===== src/rtl/decode_stage_pkg.sv =====
// LC-3b shared types: opcodes, ALU operations and the packed decode control word.
package lc3b_types;

  localparam logic [3:0] OP_BR   = 4'b0000;
  localparam logic [3:0] OP_ADD  = 4'b0001;
  localparam logic [3:0] OP_LDB  = 4'b0010;
  localparam logic [3:0] OP_STB  = 4'b0011;
  localparam logic [3:0] OP_JSR  = 4'b0100;
  localparam logic [3:0] OP_AND  = 4'b0101;
  localparam logic [3:0] OP_LDR  = 4'b0110;
  localparam logic [3:0] OP_STR  = 4'b0111;
  localparam logic [3:0] OP_RTI  = 4'b1000;
  localparam logic [3:0] OP_XOR  = 4'b1001;
  localparam logic [3:0] OP_LDI  = 4'b1010;
  localparam logic [3:0] OP_STI  = 4'b1011;
  localparam logic [3:0] OP_JMP  = 4'b1100;
  localparam logic [3:0] OP_SHF  = 4'b1101;
  localparam logic [3:0] OP_LEA  = 4'b1110;
  localparam logic [3:0] OP_TRAP = 4'b1111;

  typedef enum logic [2:0] {
    alu_add  = 3'd0,
    alu_and  = 3'd1,
    alu_xor  = 3'd2,
    alu_pass = 3'd3,
    alu_sll  = 3'd4,
    alu_srl  = 3'd5,
    alu_sra  = 3'd6
  } lc3b_aluop;

  // alumux1_sel: 00 sr1, 01 pc+off9. alumux2_sel: 00 sr2, 01 off6, 10 imm4, 11 imm5.
  // regfile_mux_sel: 00 alu, 01 mem word, 10 mem byte, 11 pc. pcmux_sel: 00 off9, 01 off11, 10 sr1, 11 mem.
  typedef struct packed {
    logic       sr2_sel;
    logic       sh6_sel;
    logic       imm_sel;
    logic [1:0] alumux1_sel;
    logic [1:0] alumux2_sel;
    lc3b_aluop  alu_ctrl;
    logic       indirect;
    logic       read;
    logic       write;
    logic       mem_byte;
    logic       load_regfile;
    logic [1:0] regfile_mux_sel;
    logic       load_cc;
    logic       destmux_sel;
    logic [1:0] pcmux_sel;
  } lc3b_ctrl_word;

endpackage


===== src/rtl/decode_stage_logic.sv =====
// Combinational LC-3b instruction decoder: control word, register fields, source usage.
module decode_logic
  import lc3b_types::*;
(
  input  logic          [15:0] instr,
  output lc3b_ctrl_word        ctrl,
  output logic          [2:0]  sr1,
  output logic          [2:0]  sr2,
  output logic          [2:0]  dest,
  output logic                 uses_sr1,
  output logic                 uses_sr2,
  output logic                 is_load,
  output logic                 illegal
);

  logic [3:0] op;
  assign op = instr[15:12];

  always_comb begin
    ctrl     = '0;
    sr1      = instr[8:6];
    sr2      = 3'd0;
    dest     = instr[11:9];
    uses_sr1 = 1'b0;
    uses_sr2 = 1'b0;
    is_load  = 1'b0;
    illegal  = 1'b0;
    case (op)
      OP_ADD, OP_AND, OP_XOR: begin
        uses_sr1          = 1'b1;
        ctrl.load_regfile = 1'b1;
        ctrl.load_cc      = 1'b1;
        ctrl.imm_sel      = instr[5];
        ctrl.alumux2_sel  = instr[5] ? 2'b11 : 2'b00;
        ctrl.alu_ctrl     = (op == OP_ADD) ? alu_add : (op == OP_AND) ? alu_and : alu_xor;
        if (!instr[5]) begin
          uses_sr2 = 1'b1;
          sr2      = instr[2:0];
        end
      end
      OP_SHF: begin
        uses_sr1          = 1'b1;
        ctrl.load_regfile = 1'b1;
        ctrl.load_cc      = 1'b1;
        ctrl.sh6_sel      = 1'b1;
        ctrl.alumux2_sel  = 2'b10;
        ctrl.alu_ctrl     = !instr[4] ? alu_sll : (instr[5] ? alu_sra : alu_srl);
      end
      OP_LDR, OP_LDB, OP_LDI: begin
        uses_sr1             = 1'b1;
        is_load              = 1'b1;
        ctrl.read            = 1'b1;
        ctrl.load_regfile    = 1'b1;
        ctrl.load_cc         = 1'b1;
        ctrl.alumux2_sel     = 2'b01;
        ctrl.mem_byte        = (op == OP_LDB);
        ctrl.indirect        = (op == OP_LDI);
        ctrl.regfile_mux_sel = (op == OP_LDB) ? 2'b10 : 2'b01;
      end
      OP_STR, OP_STB, OP_STI: begin
        // Store data travels on the sr2 port so both sources get hazard-checked.
        uses_sr1         = 1'b1;
        uses_sr2         = 1'b1;
        sr2              = instr[11:9];
        ctrl.sr2_sel     = 1'b1;
        ctrl.write       = 1'b1;
        ctrl.alumux2_sel = 2'b01;
        ctrl.mem_byte    = (op == OP_STB);
        ctrl.indirect    = (op == OP_STI);
        ctrl.read        = (op == OP_STI);
      end
      OP_LEA: begin
        ctrl.load_regfile = 1'b1;
        ctrl.load_cc      = 1'b1;
        ctrl.alumux1_sel  = 2'b01;
        ctrl.alu_ctrl     = alu_pass;
      end
      OP_BR: ;
      OP_JMP: begin
        uses_sr1       = 1'b1;
        ctrl.pcmux_sel = 2'b10;
      end
      OP_JSR: begin
        dest                 = 3'd7;
        ctrl.load_regfile    = 1'b1;
        ctrl.regfile_mux_sel = 2'b11;
        ctrl.destmux_sel     = 1'b1;
        uses_sr1             = !instr[11];
        ctrl.pcmux_sel       = instr[11] ? 2'b01 : 2'b10;
      end
      OP_TRAP: begin
        dest                 = 3'd7;
        ctrl.read            = 1'b1;
        ctrl.load_regfile    = 1'b1;
        ctrl.regfile_mux_sel = 2'b11;
        ctrl.destmux_sel     = 1'b1;
        ctrl.pcmux_sel       = 2'b11;
      end
      default: illegal = 1'b1;  // RTI
    endcase
  end

endmodule


===== src/rtl/decode_stage.sv =====
// Registered decode stage with valid/ready handshake, load-use stall and stall counter.
module decode_stage
  import lc3b_types::*;
#(
  parameter int PC_W      = 16,
  parameter int NUM_REGS  = 8,
  parameter int HAZ_DEPTH = 1,
  parameter int CNT_W     = 32,
  localparam int REG_W    = $clog2(NUM_REGS),
  localparam int CTRL_W   = $bits(lc3b_ctrl_word)
) (
  input  logic              clk,
  input  logic              rst_n,
  input  logic              in_valid,
  output logic              in_ready,
  input  logic [15:0]       in_instr,
  input  logic [PC_W-1:0]   in_pc,
  input  logic              flush,
  output logic              out_valid,
  input  logic              out_ready,
  output logic [15:0]       out_instr,
  output logic [PC_W-1:0]   out_pc,
  output logic [CTRL_W-1:0] out_ctrl,
  output logic [REG_W-1:0]  out_sr1,
  output logic [REG_W-1:0]  out_sr2,
  output logic [REG_W-1:0]  out_dest,
  output logic              out_illegal,
  output logic [CNT_W-1:0]  stall_count
);

  lc3b_ctrl_word dl_ctrl;
  logic [2:0]    dl_sr1, dl_sr2, dl_dest;
  logic          dl_uses_sr1, dl_uses_sr2, dl_is_load, dl_illegal;

  decode_logic u_dec (
    .instr   (in_instr),
    .ctrl    (dl_ctrl),
    .sr1     (dl_sr1),
    .sr2     (dl_sr2),
    .dest    (dl_dest),
    .uses_sr1(dl_uses_sr1),
    .uses_sr2(dl_uses_sr2),
    .is_load (dl_is_load),
    .illegal (dl_illegal)
  );

  logic                  out_valid_q, out_valid_d;
  logic [15:0]           out_instr_q, out_instr_d;
  logic [PC_W-1:0]       out_pc_q, out_pc_d;
  logic [CTRL_W-1:0]     out_ctrl_q, out_ctrl_d;
  logic [REG_W-1:0]      out_sr1_q, out_sr1_d, out_sr2_q, out_sr2_d, out_dest_q, out_dest_d;
  logic                  out_illegal_q, out_illegal_d, is_load_q, is_load_d;
  logic [CNT_W-1:0]      stall_q, stall_d;
  logic [HAZ_DEPTH-1:0]             trk_vld_q, trk_vld_d;
  logic [HAZ_DEPTH-1:0][REG_W-1:0]  trk_dest_q, trk_dest_d;

  logic [REG_W-1:0] src1, src2;
  logic             match1, match2, hazard, fire_in, fire_out;

  assign src1 = REG_W'(dl_sr1);
  assign src2 = REG_W'(dl_sr2);

  always_comb begin
    match1 = out_valid_q & is_load_q & (out_dest_q == src1);
    match2 = out_valid_q & is_load_q & (out_dest_q == src2);
    for (int i = 0; i < HAZ_DEPTH; i++) begin
      match1 = match1 | (trk_vld_q[i] & (trk_dest_q[i] == src1));
      match2 = match2 | (trk_vld_q[i] & (trk_dest_q[i] == src2));
    end
    hazard = in_valid & ((dl_uses_sr1 & match1) | (dl_uses_sr2 & match2));
  end

  assign in_ready = (!out_valid_q | out_ready) & !hazard & !flush;
  assign fire_in  = in_valid & in_ready;
  assign fire_out = out_valid_q & out_ready;

  always_comb begin
    out_instr_d   = out_instr_q;
    out_pc_d      = out_pc_q;
    out_ctrl_d    = out_ctrl_q;
    out_sr1_d     = out_sr1_q;
    out_sr2_d     = out_sr2_q;
    out_dest_d    = out_dest_q;
    out_illegal_d = out_illegal_q;
    is_load_d     = is_load_q;
    out_valid_d   = out_valid_q;
    if (flush)         out_valid_d = 1'b0;
    else if (fire_in)  out_valid_d = 1'b1;
    else if (fire_out) out_valid_d = 1'b0;
    if (fire_in) begin
      out_instr_d   = in_instr;
      out_pc_d      = in_pc;
      out_ctrl_d    = dl_ctrl;
      out_sr1_d     = src1;
      out_sr2_d     = src2;
      out_dest_d    = REG_W'(dl_dest);
      out_illegal_d = dl_illegal;
      is_load_d     = dl_is_load;
    end
    stall_d = stall_q;
    if (hazard && stall_q != {CNT_W{1'b1}}) stall_d = stall_q + 1'b1;
  end

  // A flushed payload never reaches EX, so the tracker neither records it nor ages.
  always_comb begin
    trk_vld_d  = trk_vld_q;
    trk_dest_d = trk_dest_q;
    if (out_ready && !flush) begin
      trk_vld_d[0]  = fire_out & is_load_q;
      trk_dest_d[0] = out_dest_q;
      for (int i = 1; i < HAZ_DEPTH; i++) begin
        trk_vld_d[i]  = trk_vld_q[i-1];
        trk_dest_d[i] = trk_dest_q[i-1];
      end
    end
  end

  always_ff @(posedge clk or negedge rst_n) begin
    if (!rst_n) begin
      out_valid_q   <= 1'b0;
      out_instr_q   <= '0;
      out_pc_q      <= '0;
      out_ctrl_q    <= '0;
      out_sr1_q     <= '0;
      out_sr2_q     <= '0;
      out_dest_q    <= '0;
      out_illegal_q <= 1'b0;
      is_load_q     <= 1'b0;
      stall_q       <= '0;
      trk_vld_q     <= '0;
      trk_dest_q    <= '0;
    end else begin
      out_valid_q   <= out_valid_d;
      out_instr_q   <= out_instr_d;
      out_pc_q      <= out_pc_d;
      out_ctrl_q    <= out_ctrl_d;
      out_sr1_q     <= out_sr1_d;
      out_sr2_q     <= out_sr2_d;
      out_dest_q    <= out_dest_d;
      out_illegal_q <= out_illegal_d;
      is_load_q     <= is_load_d;
      stall_q       <= stall_d;
      trk_vld_q     <= trk_vld_d;
      trk_dest_q    <= trk_dest_d;
    end
  end

  assign out_valid   = out_valid_q;
  assign out_instr   = out_instr_q;
  assign out_pc      = out_pc_q;
  assign out_ctrl    = out_ctrl_q;
  assign out_sr1     = out_sr1_q;
  assign out_sr2     = out_sr2_q;
  assign out_dest    = out_dest_q;
  assign out_illegal = out_illegal_q;
  assign stall_count = stall_q;

endmodule


===== config.mk =====
export PLATFORM = asap7
export DESIGN_NAME = decode_stage
export DESIGN_NICKNAME = d
export VERILOG_FILES = /design/src/rtl/decode_stage_pkg.sv /design/src/rtl/decode_stage_logic.sv /design/src/rtl/decode_stage.sv
export SDC_FILE = /design/constraint.sdc
export NUM_CORES = 1
export LEC_CHECK = 0
export BUFFER_PORTS_ARGS = -buffer_cell BUFx2_ASAP7_75t_R
export CORE_UTILIZATION = 50
export CORNER = TC
export CTS_CLUSTER_DIAMETER = 15
export CTS_CLUSTER_SIZE = 10
export DETAILED_ROUTE_END_ITERATION = 7
export GPL_ROUTABILITY_DRIVEN = 0
export GPL_TIMING_DRIVEN = 0
export PLACE_DENSITY_LB_ADDON = 0.3
export SYNTH_ARGS = -nofsm -noshare
export SYNTH_HDL_FRONTEND = slang
export SYNTH_SLANG_ARGS = --single-unit

===== constraint.sdc =====
# times in ps, capacitances in fF
create_clock -name clk -period 1120 [get_ports clk]
set_input_delay 336 -clock clk [delete_from_list [all_inputs] [get_ports clk]]
set_output_delay 336 -clock clk [all_outputs]
set_load 2 [all_outputs]

==> results of run 1 <==
[layer usage]
layer	wire length, um	GRT usage, %	part of all wire [%]	vias up
M5	67	3.57	4.1	0
M2	586	23.4	36	3050
M1	-	-	-	2033
M3	772	19.6	47	447
M7	0	0	0	-
M4	209	3.61	13	73
M6	0	0	0	0
[logic make-up after synthesis]
kind of cell           synth area share, %
buffers and inverters                 9.88
AO/OA/AOI/OAI                         11.9
AND/OR/NAND/NOR                       20.5
XOR/XNOR                              8.81
other                                0.119
flip-flops                            48.8
[worst register-to-register path, delay by kind of cell, from the launching register on]
family	cells	stage delay, ps
xor+xnor	1	13
buf+inv	1	29
flops	1	80
simple gates	7	283
[layout make-up]
cell class | instances | area, sq um
Clock buffer | 13 | 1.57
Sequential cell | 95 | 36.0
Clock inverter | 3 | 0.277
Multi-Input combinational cell | 286 | 30.4
Fill cell | 760 | 51.2
Timing Repair Buffer | 132 | 10.1
Buffer | 33 | 2.64
Tie cell | 96 | 4.20
Inverter | 106 | 4.65
Tap cell | 88 | 2.57
[sequential cells by signal (all words and copies together) (netlist names)]
name,cells
out_ctrl,18
out_instr,16
trk_dest_q,3
out_dest,3
out_valid,1
out_pc,16
out_sr2,3
is_load_q,1
stall_count,32
trk_vld_q,1
out_illegal,1
[worst min-delay path by stage]
| stage | start | end | slack [ps] | cells past startpoint |
|---|---|---|---|---|
| 3_3_place_gp | out_ctrl[10] | out_ctrl[10] | 57 | 1 |
| 2_1_floorplan | out_ctrl[6] | out_ctrl[6] | 55 | 1 |
| 6_report | out_ctrl[10] | out_ctrl[10] | 55 | 1 |
| 5_1_grt | out_ctrl[7] | out_ctrl[7] | 57 | 1 |
| 4_1_cts | out_ctrl[10] | out_ctrl[10] | 55 | 1 |
| 3_5_place_dp | out_ctrl[10] | out_ctrl[10] | 57 | 1 |
[power by group through the flow]
stage	Sequential, W	Clock [W]	Combinational, W
finish	0.000126	0.0000614	0.000124
global route	0.000128	0.0000651	0.000129
CTS	0.000126	0.0000621	0.000124
detailed placement	0.000129	0	0.000123
global placement	0.000129	0	0.000120
floorplan	0.000127	0	0.0000883
[per-stage QoR]
stage	utilization [%]	setup WS, ps	area [sq um]	hold slack [ps]
CTS	64.4	135	92.5	55.4
detailed placement	63.1	136	90.6	56.5
finish	64.4	132	92.5	55.0
floorplan	-	200	77.9	54.8
global placement	62.6	140	90.0	56.6
global route	64.4	124	92.5	57.5
[synth_stat cells, types with 7 or more instances]
cell,number
XNOR2x1,28
OR4x1,10
NAND2x1,9
OA21x2,19
AND3x1,54
AO21x1,58
NOR2x1,16
AND4x1,21
BUFx3,11
XNOR2x2,7
OR3x1,15
AND2x2,8
DFFASRHQNx1,95
BUFx2,21
INVx1,105
==> results_dict.tcl, run 1 <==
set metrics [dict create \
    grt_pass1_wl_um 2560 \
    slowest_delay_ps 52 \
    power.share.sequential_pct 40.5 \
    synth_cells 522 \
    critPathTopFamily "simple AND/OR/NAND/NOR gates" \
    hp-class "reg2reg" \
    netSwitchingFraction_pct 37.9 \
    grt_overflow_total 0 \
    finalCriticalPeriod_ps 988 \
    placedCellCount 836 \
    cpMaxStageDelayCell "AND3x1" \
    vias_per_cell 6.58 \
    start_util_pct 51.4 \
    worst_pin_slew_ps 94.1 \
    route.detailed.drc 0 \
    ff2ff_setup_slack_ps 697 \
    r2r_end "stall_count[25]" \
    cp.depth 9 \
    fin_crit_sh_pct 88.2 \
    startpoint "in_instr[14]" \
    critical_path_buf_inv_count 3 \
    grt_max_degree 37 \
    cts_resized 0 \
    r2r-start "stall_count[1]" \
    slew_headroom_pct 70.6 \
    crit_path_cell_trace "BUFx2 > NAND2x1 > AND3x1 > NOR3x1 > OR4x1 > OAI21x1 > BUFx2 > NOR3x1 > BUFx2" \
    final_cells 852 \
    crit_required_ps 784 \
    vias 5603 \
    tns_ps 0 \
    crit_end "in_ready" \
    layout_commonest_cell "BUFx2" \
    rsz0062_at_grt "false" \
    startpoint_type "primary input" \
    drtAntennaViolNets 0 \
    htreeDepth 3 \
    syn_to_final_growth_pct 25.3 \
    drive_gt1_share_pct 30.2 \
    synth_top_area_share_pct 48.8 \
    report.final.hold_viol_count 0 \
    p_sw_w 0.000118 \
    clock-root-buffer "BUFx4" \
    ys_seq_area_share_pct 48.8 \
    worstSkewPairLatency_ps 67 \
    vdd_ir_drop_max_mv 0.847 \
    synth_top_area_cell "DFFASRHQNx1" \
    cap_viol_max_count 0 \
    finalWirelength_um 1640 \
    core_sq_um 144 \
    pwr-share-clk_pct 19.7 \
    cts_sinks 95 \
    crit_type "in2out" \
    cts_setup_buffers 0 \
    drtPass1Iterations 4 \
    slew_viol_final 0 \
    outcome "finished, final reports clean" \
    final-setup-viol-count 0 \
    arrival_ps 652 \
    wl_per_cell_um 1.92 \
    floorplan.rows 44 \
    pwr_density_cell_mw_per_mm2 3370 \
    crit_top_cell "BUFx2" \
    endpoint_kind "primary output" \
    ys.flop_type "DFFASRHQNx1" \
    pwr-share-comb_pct 39.8 \
    die_w_um 14.2 \
    first_global_vias 5185 \
    yosys_warnings 1 \
    timing.fmax_mhz 1010 \
    clockBufferDepth 2 \
    io_buffers 130 \
    grt.total_usage_pct 10.2 \
    fin_skew_ps 5.87 \
    critical_path.max_fanout 10 \
    diodes 0 \
    die_y_um 14.2 \
    intPower_w 0.000194 \
    yosysUniqueCellTypes 36 \
    total_power_w 0.000312 \
    syn_area_per_cell_sq_um 0.141 \
    cts_buffers 9 \
    io_pins 134 \
    p_leak_nw 69.1 \
    ys_ff_latch 95 \
    clk_pin_slew_ps 27 \
    dieArea_sq_um 200 \
    cts_tree "done" \
    synthTopCellsByArea "DFFASRHQNx1 49%, AO21x1 6.9%, XNOR2x1 6.6%" \
    final_nets 796 \
    async_reset_ff_share_pct 100 \
    reg2reg_depth 9 \
    dp_hpwl_um 1260 \
    drtIter0Drc 236 \
    cts_hold_buf 0 \
    netlist_area_sq_um 73.8 \
    mostFrequentLayoutCells "151 x BUFx2, 105 x INVx1, 95 x DFFASRHQNx1, 95 x TIEHIx1, 58 x AO21x1" \
]
(Power assumes the default switching activity.)
==> inputs of run 2 (changes only) <==
Settings changed: CORE_ASPECT_RATIO from default to 1.25, CORE_MARGIN from default to 1.
==> results_dict.tcl, run 2 (synthesis results as in run 1) <==
set metrics [dict create \
    crit_required_ps 784 \
    fin_skew_ps 5.56 \
    crit_path_cell_trace "BUFx2 > NAND2x1 > AND3x1 > NOR2x1 > XOR2x2 > OA31x2 > OAI21x1 > BUFx2 > NOR3x1 > BUFx2" \
    critical_path.max_fanout 10 \
    io_buffers 130 \
    route.detailed.drc 0 \
    vias 5490 \
    vdd_ir_drop_max_mv 1.76 \
    crit_top_cell "BUFx2" \
    grt.total_usage_pct 9.99 \
    drtPass1Iterations 3 \
    finalWirelength_um 1640 \
    dp_hpwl_um 1310 \
    final_nets 796 \
    layout_commonest_cell "BUFx2" \
    wl_per_cell_um 1.90 \
    pre_cts_ws_ps 139 \
    slew_viol_final 0 \
    io_pins 134 \
    slew_headroom_pct 70.4 \
    dieArea_sq_um 201 \
    placed_area_sq_um 91.0 \
    worstSkewPairLatency_ps 66 \
    cts_hold_buf 0 \
    p_leak_nw 68.7 \
    post-route-cell-area_sq_um 92.7 \
    clockBufferDepth 2 \
    hp-class "reg2reg" \
    cts_sinks 95 \
    drtIter0Drc 93 \
    first_global_vias 5343 \
    die_w_um 12.9 \
    clock-root-buffer "BUFx4" \
    drive_gt1_share_pct 30.1 \
    report.final.hold_viol_count 0 \
    grt_pass1_wl_um 2600 \
    slowest_delay_ps 45 \
    startpoint_type "primary input" \
    grt_overflow_total 0 \
    crit_type "in2out" \
    cap_viol_max_count 0 \
    outcome "finished, final reports clean" \
    timing.fmax_mhz 1020 \
    cpMaxStageDelayCell "AND3x1" \
    largest_reg_flops 32 \
    grt_max_degree 40 \
    drtAntennaViolNets 0 \
    cts_tree "done" \
    endpoint_kind "primary output" \
    finalCriticalPeriod_ps 979 \
    die_y_um 15.6 \
    floorplan.rows 50 \
    arrival_ps 643 \
    rsz0062_at_grt "false" \
    tns_ps 0 \
    start_util_pct 50.6 \
    cts_buffers 9 \
    fin_crit_sh_pct 87.4 \
    mostFrequentLayoutCells "151 x BUFx2, 105 x INVx1, 95 x DFFASRHQNx1, 95 x TIEHIx1, 58 x AO21x1" \
    cts_resized 0 \
    core_sq_um 146 \
    vias_per_cell 6.36 \
    pwr_density_cell_mw_per_mm2 3280 \
    layout_setup_ws_ps 141 \
    final-setup-viol-count 0 \
    diodes 0 \
    clk_pin_slew_ps 28 \
    syn_to_final_growth_pct 25.6 \
    cts_setup_buffers 0 \
    worst_pin_slew_ps 94.7 \
    htreeDepth 3 \
]
[run 2: cell types whose count changed in the layout (fill, tap and decap cells not counted)]
cell | previous run | this run
CKINVDCx5p33 | 0 | 1
INVx5 | 1 | 0
BUFx8 | 1 | 0
INVx4 | 2 | 1
BUFx10 | 2 | 1
INVx3 | 0 | 2
[run 2: report_power, final]
| part | total, W | switching [W] | internal [W] | leakage (nW) |
|---|---|---|---|---|
| Clock | 0.0000551 | 0.0000341 | 0.0000210 | 1.85 |
| Sequential | 0.000127 | 0.0000166 | 0.000110 | 17.1 |
| Combinational | 0.000123 | 0.0000665 | 0.0000564 | 49.8 |
[run 2: path summary, 6_finish.rpt]
kind | start | endpoint | slack (ps) | depth (start not counted)
max in group asynchronous | rst_n | out_ctrl[3] | 759 | 2
max | in_instr[14] | in_ready | 141 | 10
min reg2reg | out_ctrl[6] | out_ctrl[6] | 56 | 1
min in group asynchronous | rst_n | stall_count[25] | 272 | 1
max reg2reg | stall_count[1] | stall_count[13] | 697 | 9
min | out_ctrl[6] | out_ctrl[6] | 56 | 1
[run 2: final cells by class]
type	count	area, sq um
fillers	757	53.1
inverters	106	4.65
flip-flops and latches	95	36.0
clock inverters	4	0.554
repair buffers	132	10.1
tie cells	96	4.20
multi-input cells	286	30.4
clock buffers	11	1.20
plain buffers	33	2.64
well taps	100	2.92
[run 2: stage by stage]
| stage | total power (W) | std cells | hold WS [ps] | util (%) |
|---|---|---|---|---|
| floorplan | 0.000215 | 616 | 54.8 | - |
| global placement | 0.000249 | 846 | 56.8 | 62.0 |
| detailed placement | 0.000252 | 848 | 57.0 | 62.4 |
| CTS | 0.000306 | 863 | 55.7 | 63.6 |
| global route | 0.000316 | 863 | 57.5 | 63.6 |
| finish | 0.000305 | 863 | 55.8 | 63.6 |
[run 2: worst max-delay path: cells and delay by family]
kind	cells	cell delay (ps)
AND/OR/NAND/NOR	4	126
XOR/XNOR	1	38
buffers and inverters	3	87
AO/OA/AOI/OAI	2	53
[run 2: layer usage]
layer / vias to the layer above / wire, um / GRT usage [%]
M4: 96 / 166 / 3.08
M5: 0 / 81 / 3.31
M6: 0 / 0 / 0
M3: 379 / 882 / 22.3
M2: 2979 / 508 / 19.8
M7: - / 0 / 0
M1: 2036 / - / -
==> inputs of run 3 (changes only) <==
Settings changed: REMOVE_ABC_BUFFERS from default to 1.
==> results_dict.tcl, run 3 (synthesis results as in run 1) <==
set metrics [dict create \
    critical_path.max_fanout 39 \
    htreeDepth 3 \
    clk_pin_slew_ps 29 \
    cpMaxStageDelayCell "OA31x2" \
    startpoint_type "primary input" \
    drtPass1Iterations 4 \
    io_pins 134 \
    crit_top_cell "BUFx2" \
    pwr_density_cell_mw_per_mm2 3420 \
    crit_required_ps 784 \
    cap_viol_max_count 0 \
    endpoint_kind "primary output" \
    first_global_vias 5277 \
    io_buffers 132 \
    hold_slack_ps 56.6 \
    cts_setup_buffers 0 \
    layout_commonest_cell "BUFx2" \
    vias 5357 \
    cts_buffers 9 \
    diodes 0 \
    slew_viol_final 0 \
    whs_path_depth 1 \
    cts_tree "done" \
    clockBufferDepth 2 \
    dieArea_sq_um 201 \
    finalWirelength_um 1560 \
    grt_overflow_total 0 \
    vdd_ir_drop_max_mv 1.79 \
    grt_max_degree 45 \
    crit_path_cell_trace "BUFx2 > NAND2x1 > AND3x1 > NOR2x1 > XOR2x2 > OA31x2 > OAI21x1 > NOR3x1 > BUFx2" \
    drive_gt1_share_pct 27.5 \
    p_leak_nw 66.5 \
    arrival_ps 762 \
    vias_per_cell 6.40 \
    rsz0062_at_grt "false" \
    slowest_delay_ps 88 \
    worst_pin_slew_ps 156 \
    mostFrequentLayoutCells "131 x BUFx2, 105 x INVx1, 95 x DFFASRHQNx1, 95 x TIEHIx1, 58 x AO21x1" \
    grt.total_usage_pct 9.63 \
    hp-class "reg2reg" \
    final-setup-viol-count 0 \
    finalCriticalPeriod_ps 1098 \
    largest_reg_flops 32 \
    clock-root-buffer "BUFx4" \
    core_sq_um 146 \
    start_util_pct 50.6 \
    floorplan.rows 50 \
    report.final.hold_viol_count 0 \
    syn_to_final_growth_pct 23.4 \
    cts_sinks 95 \
    slew_headroom_pct 51.2 \
    grt_pass1_wl_um 2530 \
    timing.fmax_mhz 911 \
    outcome "finished, final reports clean" \
    final_nets 769 \
    reg2reg_depth 10 \
    fin_skew_ps 5.12 \
    cts_hold_buf 0 \
    drtAntennaViolNets 0 \
    cts_resized 0 \
    wl_per_cell_um 1.87 \
    worstSkewPairLatency_ps 66 \
    route.detailed.drc 0 \
    crit_type "in2out" \
    dp_hpwl_um 1150 \
    drtIter0Drc 96 \
    die_y_um 15.6 \
    fin_crit_sh_pct 98.0 \
    die_w_um 12.9 \
    tns_ps 0 \
]
-- run 3: per-stage QoR --
stage / utilization (%) / std cells / instance area [sq um] / worst slack (ps) / power [W]
3_5_place_dp: 61.1 / 820 / 89.0 / -8.09 / 0.000250
6_report: 62.5 / 837 / 91.1 / 22.1 / 0.000311
5_1_grt: 62.5 / 837 / 91.1 / 8.92 / 0.000322
2_1_floorplan: - / 583 / 75.3 / 115 / 0.000212
3_3_place_gp: 60.2 / 815 / 87.8 / -3.98 / 0.000247
4_1_cts: 62.5 / 837 / 91.1 / 26.5 / 0.000313
-- run 3: path summary, 6_finish.rpt --
kind                       slack, ps        endpoint         start
setup reg to reg                 569    out_instr[8]   out_dest[2]
max in group asynchronous        733       out_pc[2]         rst_n
min in group asynchronous        271  stall_count[4]         rst_n
hold reg to reg                   57     out_ctrl[6]   out_ctrl[6]
setup / recovery                  22        in_ready  in_instr[15]
hold / removal                    57     out_ctrl[6]   out_ctrl[6]
-- run 3: power by group --
part | leakage [nW] | switching, W | total [W] | internal [W]
sequential | 17.1 | 0.0000164 | 0.000126 | 0.000110
clock | 2.52 | 0.0000339 | 0.0000638 | 0.0000299
combinational | 46.9 | 0.0000659 | 0.000121 | 0.0000551
-- run 3: per-layer routing --
layer  global-route usage [%]  wire length, um  up-vias
M1                          -                -     1980
M4                       3.30              160       88
M7                          0                0        -
M2                       20.4              521     2940
M3                       20.3              807      349
M5                       3.11               74        0
M6                          0                0        0
-- run 3: worst max-delay path: cells and delay by family --
family / cells / cell delay [ps]
and+or+nand+nor: 4 / 144
buffers and inverters: 2 / 58
AOI/OAI and AO/OA: 2 / 175
xor gates and xnor gates: 1 / 39
-- run 3: final cells by class --
class,count,area (sq um)
Tie cell,96,4.20
Clock buffer,13,1.71
Inverter,106,4.65
Clock inverter,3,0.248
Fill cell,795,54.7
Sequential cell,95,36.0
Timing Repair Buffer,137,10.8
Tap cell,100,2.92
Multi-Input combinational cell,287,30.5
